### src/rtl/poly_operand_regfile_pkg.sv
// Shared POLY datapath constants, sel encodings and result address base.
// Imported by the operand register file and its shift-in sub-module.
package POLY_pkg;

  localparam int POLY_WW = 17;
  localparam int POLY_N  = 5;
  localparam int POLY_S  = 4;

  localparam int OP_WORDS      = POLY_N * POLY_S;
  localparam int MP0_WORDS     = POLY_N;
  localparam int RES_BASE_ADDR = 3 * POLY_N * POLY_S + POLY_N;

  typedef enum logic [1:0] {
    SEL_A   = 2'd0,
    SEL_B   = 2'd1,
    SEL_M   = 2'd2,
    SEL_MP0 = 2'd3
  } sel_e;

endpackage

### src/rtl/word_shift_in_reg.sv
// Top-in shift register with saturating word counter and overflow flag.
// full/ovf are exported as next-state values so a same-cycle check sees them.
module word_shift_in_reg #(
  parameter int WIDTH = 17,
  parameter int DEPTH = 20
) (
  input  logic                   clock_i,
  input  logic                   reset_i,
  input  logic                   clear_i,
  input  logic                   en_i,
  input  logic [WIDTH-1:0]       din_i,
  output logic [DEPTH*WIDTH-1:0] data_o,
  output logic                   full_nxt_o,
  output logic                   ovf_nxt_o
);

  localparam int CW = $clog2(DEPTH + 1);
  localparam int TOP = DEPTH * WIDTH;

  logic [CW-1:0] cnt_q;
  logic [CW-1:0] cnt_base;
  logic [CW-1:0] cnt_d;
  logic          ovf_q;
  logic          ovf_base;
  logic          ovf_d;
  logic          shift;

  always_comb begin
    cnt_base   = clear_i ? '0 : cnt_q;
    ovf_base   = clear_i ? 1'b0 : ovf_q;
    shift      = en_i && (cnt_base != CW'(DEPTH));
    cnt_d      = shift ? cnt_base + 1'b1 : cnt_base;
    ovf_d      = ovf_base | (en_i & ~shift);
    full_nxt_o = (cnt_d == CW'(DEPTH));
    ovf_nxt_o  = ovf_d;
  end

  always_ff @(posedge clock_i) begin
    if (reset_i) begin
      data_o <= '0;
      cnt_q  <= '0;
      ovf_q  <= 1'b0;
    end else begin
      cnt_q <= cnt_d;
      ovf_q <= ovf_d;
      if (shift)
        data_o <= {din_i, data_o[TOP-1:WIDTH]};
    end
  end

endmodule

### src/rtl/poly_operand_regfile.sv
// Operand deserialiser (A, B, M, M'0) and result serialiser
// sitting between the POLY memory controller and the multiplier.
module poly_operand_regfile
  import POLY_pkg::*;
#(
  parameter int WORD_WIDTH = POLY_WW,
  parameter int N          = POLY_N,
  parameter int S          = POLY_S
) (
  input  logic                      clock_i,
  input  logic                      reset_i,
  input  logic [WORD_WIDTH-1:0]     BRAM_dout_i,
  input  logic [1:0]                INPUT_reg_sel_i,
  input  logic                      INPUT_reg_en_i,
  input  logic                      load_done_i,
  input  logic                      RES_load_i,
  input  logic [N*S*WORD_WIDTH-1:0] RES_i,
  input  logic                      RES_reg_shift_i,
  output logic [WORD_WIDTH-1:0]     BRAM_din_o,
  output logic [N*S*WORD_WIDTH-1:0] A_o,
  output logic [N*S*WORD_WIDTH-1:0] B_o,
  output logic [N*S*WORD_WIDTH-1:0] M_o,
  output logic [N*WORD_WIDTH-1:0]   M_prime_0_o,
  output logic                      operands_valid_o,
  output logic                      load_error_o,
  output logic                      res_busy_o
);

  localparam int WW  = WORD_WIDTH;
  localparam int NS  = N * S;
  localparam int RCW = $clog2(NS + 1);

  logic       loading;
  logic       start;
  logic [3:0] en_vec;
  logic [3:0] full_nxt;
  logic [3:0] ovf_nxt;
  logic       all_ok;

  always_comb begin
    en_vec = '0;
    if (INPUT_reg_en_i) begin
      case (sel_e'(INPUT_reg_sel_i))
        SEL_A:   en_vec[0] = 1'b1;
        SEL_B:   en_vec[1] = 1'b1;
        SEL_M:   en_vec[2] = 1'b1;
        SEL_MP0: en_vec[3] = 1'b1;
        default: en_vec = '0;
      endcase
    end
  end

  assign start  = INPUT_reg_en_i && !loading;
  assign all_ok = (&full_nxt) && !(|ovf_nxt);

  word_shift_in_reg #(.WIDTH(WW), .DEPTH(NS)) u_reg_a (
    .clock_i(clock_i), .reset_i(reset_i), .clear_i(start),
    .en_i(en_vec[0]), .din_i(BRAM_dout_i), .data_o(A_o),
    .full_nxt_o(full_nxt[0]), .ovf_nxt_o(ovf_nxt[0])
  );

  word_shift_in_reg #(.WIDTH(WW), .DEPTH(NS)) u_reg_b (
    .clock_i(clock_i), .reset_i(reset_i), .clear_i(start),
    .en_i(en_vec[1]), .din_i(BRAM_dout_i), .data_o(B_o),
    .full_nxt_o(full_nxt[1]), .ovf_nxt_o(ovf_nxt[1])
  );

  word_shift_in_reg #(.WIDTH(WW), .DEPTH(NS)) u_reg_m (
    .clock_i(clock_i), .reset_i(reset_i), .clear_i(start),
    .en_i(en_vec[2]), .din_i(BRAM_dout_i), .data_o(M_o),
    .full_nxt_o(full_nxt[2]), .ovf_nxt_o(ovf_nxt[2])
  );

  word_shift_in_reg #(.WIDTH(WW), .DEPTH(N)) u_reg_mp0 (
    .clock_i(clock_i), .reset_i(reset_i), .clear_i(start),
    .en_i(en_vec[3]), .din_i(BRAM_dout_i), .data_o(M_prime_0_o),
    .full_nxt_o(full_nxt[3]), .ovf_nxt_o(ovf_nxt[3])
  );

  // A done pulse with no open session (and no word opening one) is malformed
  always_ff @(posedge clock_i) begin
    if (reset_i) begin
      loading          <= 1'b0;
      operands_valid_o <= 1'b0;
      load_error_o     <= 1'b0;
    end else if (load_done_i) begin
      loading <= 1'b0;
      if (loading || INPUT_reg_en_i) begin
        operands_valid_o <= all_ok;
        load_error_o     <= !all_ok;
      end else begin
        operands_valid_o <= 1'b0;
        load_error_o     <= 1'b1;
      end
    end else if (start) begin
      loading          <= 1'b1;
      operands_valid_o <= 1'b0;
      load_error_o     <= 1'b0;
    end
  end

  logic [NS*WW-1:0] res_reg;
  logic [RCW-1:0]   res_cnt;
  logic [RCW-1:0]   res_cnt_d;

  always_comb begin
    res_cnt_d = res_cnt;
    if (RES_load_i)
      res_cnt_d = RCW'(NS);
    else if (RES_reg_shift_i && res_cnt != '0)
      res_cnt_d = res_cnt - 1'b1;
  end

  always_ff @(posedge clock_i) begin
    if (reset_i) begin
      res_reg    <= '0;
      res_cnt    <= '0;
      res_busy_o <= 1'b0;
    end else begin
      res_cnt    <= res_cnt_d;
      res_busy_o <= (res_cnt_d != '0);
      if (RES_load_i)
        res_reg <= RES_i;
      else if (RES_reg_shift_i)
        res_reg <= {{WW{1'b0}}, res_reg[NS*WW-1:WW]};
    end
  end

  assign BRAM_din_o = res_reg[WW-1:0];

endmodule

### config.mk
export PLATFORM = ihp-sg13g2
export DESIGN_NAME = poly_operand_regfile
export DESIGN_NICKNAME = d
export VERILOG_FILES = /design/src/rtl/poly_operand_regfile_pkg.sv /design/src/rtl/word_shift_in_reg.sv /design/src/rtl/poly_operand_regfile.sv
export SDC_FILE = /design/constraint.sdc
export NUM_CORES = 2
export LEC_CHECK = 0
export ABC_AREA = 1
export BUFFER_PORTS_ARGS = -buffer_cell sg13g2_buf_2
export CORE_AREA = 18 18 496 499
export CTS_CLUSTER_SIZE = 7
export DETAILED_ROUTE_END_ITERATION = 10
export DIE_AREA = 0 0 514 517
export PLACE_DENSITY = 0.78
export SLEW_MARGIN = 10
export SYNTH_ARGS = -nofsm -noshare
export SYNTH_HDL_FRONTEND = slang
export SYNTH_SLANG_ARGS = --single-unit
### constraint.sdc
create_clock -name clock_i -period 1.7 [get_ports clock_i]
set_input_delay 0.17 -clock clock_i [delete_from_list [all_inputs] [get_ports clock_i]]
set_output_delay 0.17 -clock clock_i [all_outputs]
set_load 0.01 [all_outputs]
==> key figures <==
GRT
  • Largest net degree at the start of global routing: 17
  • Initial antenna violation count: 2
  • GRT Total Usage: 0.182
  • First-pass GRT wire length: 542000 um
  • Vias in the first global route: 62600
  • Gr ovfl total: 0

Clock tree
  • CTS tree: done
  • Clock sink total: 1476
  • Clock buffer depth: 4
  • Clock Latency Late Sink: 450 ps
  • Number of buffers created by CTS: 260
  • Root Driver: buf_16
  • H-tree lvl count: 5
  • Clock transition at the registers of the reported paths: 30 ps

STA
  • Final Hold Viols: 0
  • Clk_skew: 15.3 ps
  • Pins over their fanout limit: 1
  • Fin. max-slew vios: 0
  • Worst-margin pin slew: 304 ps
  • Final min period: 1700 ps
  • Rel. slew slack: 0.879
  • Max Freq: 588 MHz
  • RSZ-0062 raised after global routing: no
  • Period Utilization, post-route: 1.00
  • Endpoints failing setup: 0
  • Hold WS: 120 ps

Floorplan
  • # Taps: 0
  • Die area: 266000 um^2
  • Die X: 514 um
  • I/O Pins: 1490
  • Initial Utilization: 0.514
  • DIE HEIGHT: 517 um
  • CORE AREA: 229000 um^2
  • Row cnt: 127

Power and ir drop
  • Cell area power density: 560 nW/um^2
  • Clk pwr share: 0.379
  • Net Sw Frac: 0.182
  • Sw Pwr: 16800 uW
  • Total power: 91900 uW
  • Combinational power share: 0.072
  • Power Internal: 75100 uW
  • Max IR drop VDD: 0.0189 V
  • Leakage power total: 5.46 uW
  • Sequential power share: 0.549

Critical path
  • R2r setup slk: 110 ps
  • R2R Path Start: loading
  • Reg-to-Reg End: u_reg_a.data_o[8]
  • Sum of buffers and inverters on the critical path: 6
  • Critical path endpoint category: flop
  • Crit path top cell by count: buf_1
  • CP max-delay cell: dlygate4sd3_1
  • Worst-path maximum fanout: 8
  • CP Class: in -> reg
  • CP arrival: 1990 ps
  • CP top delay family: buffers and inverters
  • R2R depth: 9
  • Crit path largest cell delay: 400 ps
  • Worst path cell trace: dlygate4sd3_1 -> buf_2 -> buf_1 -> a21oi_1 -> nand2_1 -> nand2_1 -> buf_4 -> buf_1 -> buf_1 -> o21ai_1 -> a21oi_1
  • Setup crit start kind: input port
  • CP Data Required Time: 1990 ps

Drt
  • Drt drc: 0
  • DRT iter0 DRCs: 6535
  • Vias per cell: 6.08
  • Pre-antenna DRT Iters: 7
  • DR vias: 66400
  • WL per Instance: 35.8 um
  • Antenna-violating nets left: 0
  • WL final: 391000 um

Synth
  • Post-synthesis instance total: 6920
  • Seq cells post-synth: 1476
  • Compound-Gate Fraction of Synth Area: 0.252
  • Post-Syn Area per Cell: 17.0 um^2
  • Sequential element share of the synthesized area: 0.613
  • Largest family of logic cells by synthesized area: compound AO/OA/AOI/OAI gates
  • XOR/XNOR Fraction of Synth Area: 0.000246
  • Mux contribution to synthesized area: 0
  • Synth unique cells: 31
  • Yosys warnings: 1
  • Simple-gate share of the synthesized area: 0.0350
  • Cell Area, Synth: 118000 um^2

Hold path
  • Hold path startpoint: reset_i
  • Hold path depth: 3
  • Hold Path End: res_reg[71]
  • Min-Delay Path Class: in -> reg

Status
  • Outcome: complete, but fails checks
  • Failing checks: max-fanout violations

Place
  • Port Buffers: 1489
  • Final HPWL DP: 295000 um
  • Final GP Congestion: 0.666

Cells and area
  • Register area: 72300 um^2
  • Layout fillers: 9523
  • Share of layout cells above drive strength 1: 0.184
  • Area Overhead vs Synth: 39.1%
  • Final #Nets: 11300
  • Multi-input logic area: 33900 um^2

Job
  • Max-capacitance violation count: 0
## power groups by stage
stage               sequential, uW  clock, uW  combinational (uW)
floorplan                    50400          0                2650
global placement             50700          0                5480
detailed placement           50800          0                5640
CTS                          50400      34500                6230
global route                 50600      36000                7080
finish                       50500      34800                6580
## synth_stat cells
cell	count	area (um^2)
nand2_1	324	2350
buf_1	346	2510
inv_8	1	18.1
nand4_1	2	21.8
and3_1	15	191
buf_16	4	181
nor3_1	5	45.4
nand3_1	63	572
buf_8	2	47.2
a221oi_1	13	189
inv_1	1135	6180
xnor2_1	2	29.0
buf_4	37	537
nor2_1	74	537
nor2b_1	6	54.4
nand2b_1	1	9.07
nand2_2	10	109
and2_1	3	27.2
a22oi_1	64	694
tiehi	1	7.26
a21o_1	256	3250
dfrbpq_1	1476	72300
buf_2	243	2200
nor3_2	4	65.3
nand3b_1	1	12.7
inv_4	1	10.9
nor4_2	1	21.8
o21ai_1	1372	12400
a21oi_1	1446	13100
nor2_2	10	109
inv_2	2	14.5
## logic make-up after synthesis
kind of cell / Yosys count
compound gates: 3151
buf+inv: 1771
flops: 1476
simple gates: 519
xor+xnor: 2
other cells: 1
## cell type report
| class | instances | share of cell area |
|---|---|---|
| tie cells | 1476 | 0.0653 |
| clock inverters | 1 | 0.0000332 |
| flip-flops and latches | 1476 | 0.441 |
| inverters | 1139 | 0.0379 |
| repair buffers | 2880 | 0.174 |
| diodes | 1 | 0.0000332 |
| multi-input cells | 3672 | 0.206 |
| clock buffers | 273 | 0.0755 |
## routing by layer
| metal | up-vias | GRT usage | wire length [um] |
|---|---|---|---|
| Metal1 | 30700 | - | - |
| Metal2 | 31000 | 0.424 | 176000 |
| Metal3 | 4537 | 0.271 | 163000 |
| Metal4 | 138 | 0.0493 | 49300 |
| Metal5 | - | 0.00167 | 1670 |
## tightest hold or removal path, stage by stage
cell and delay (ps):
buf_2 150, buf_1 150, a21oi_1 50
## how the worst max path moves through the flow
stage / from / endpoint / cells after the start
3_5_place_dp: INPUT_reg_en_i / u_reg_b.data_o[225] / 13
3_3_place_gp: INPUT_reg_en_i / u_reg_a.data_o[226] / 11
4_1_cts: loading / u_reg_b.data_o[225] / 11
5_1_grt: INPUT_reg_en_i / u_reg_a.data_o[8] / 11
6_report: INPUT_reg_en_i / u_reg_a.data_o[8] / 11
2_1_floorplan: loading / load_error_o / 14
## what timing repair did
item,4_1_cts,5_1_grt
hold buffers,361,0
endpoints found under the setup margin,15,15
setup buffers,0,0
gates resized for setup,4,2
endpoints found under the hold margin,406,0
## stage by stage
| stage | util | area [um^2] | std cells | setup slack, ps | setup TNS [ps] |
|---|---|---|---|---|---|
| after floorplan | - | 129000 | 8395 | 454 | 0 |
| after global placement | 0.635 | 146000 | 10300 | 138 | 0 |
| after detailed placement | 0.635 | 146000 | 10300 | -209 | -1890 |
| after CTS | 0.715 | 164000 | 10900 | 6.19 | 0 |
| after global routing | 0.715 | 164000 | 10900 | 17.7 | 0 |
| final | 0.715 | 164000 | 10900 | 0.740 | 0 |
## cells in the final DEF (no fill, tap or decap), types with 2 or more instances in the layout
| master | Yosys | layout |
|---|---|---|
| tiehi | 1 | 1476 |
| nor2_2 | 10 | 10 |
| nand3_1 | 63 | 63 |
| inv_2 | 2 | 2 |
| a21oi_1 | 1446 | 1446 |
| buf_4 | 37 | 18 |
| dfrbpq_1 | 1476 | 1476 |
| xnor2_1 | 2 | 2 |
| nor2_1 | 74 | 74 |
| a22oi_1 | 64 | 64 |
| and3_1 | 15 | 15 |
| buf_1 | 346 | 818 |
| a221oi_1 | 13 | 13 |
| buf_2 | 243 | 1612 |
| buf_8 | 2 | 66 |
| nand4_1 | 2 | 2 |
| and2_1 | 3 | 3 |
| o21ai_1 | 1372 | 1372 |
| inv_1 | 1135 | 1136 |
| nor3_2 | 4 | 4 |
| nor3_1 | 5 | 5 |
| nand2_2 | 10 | 10 |
| dlygate4sd3_1 | 0 | 361 |
| nand2_1 | 324 | 324 |
| nor2b_1 | 6 | 6 |
| a21o_1 | 256 | 255 |
| buf_16 | 4 | 278 |
Note: power is estimated with default switching activity, not from simulation.
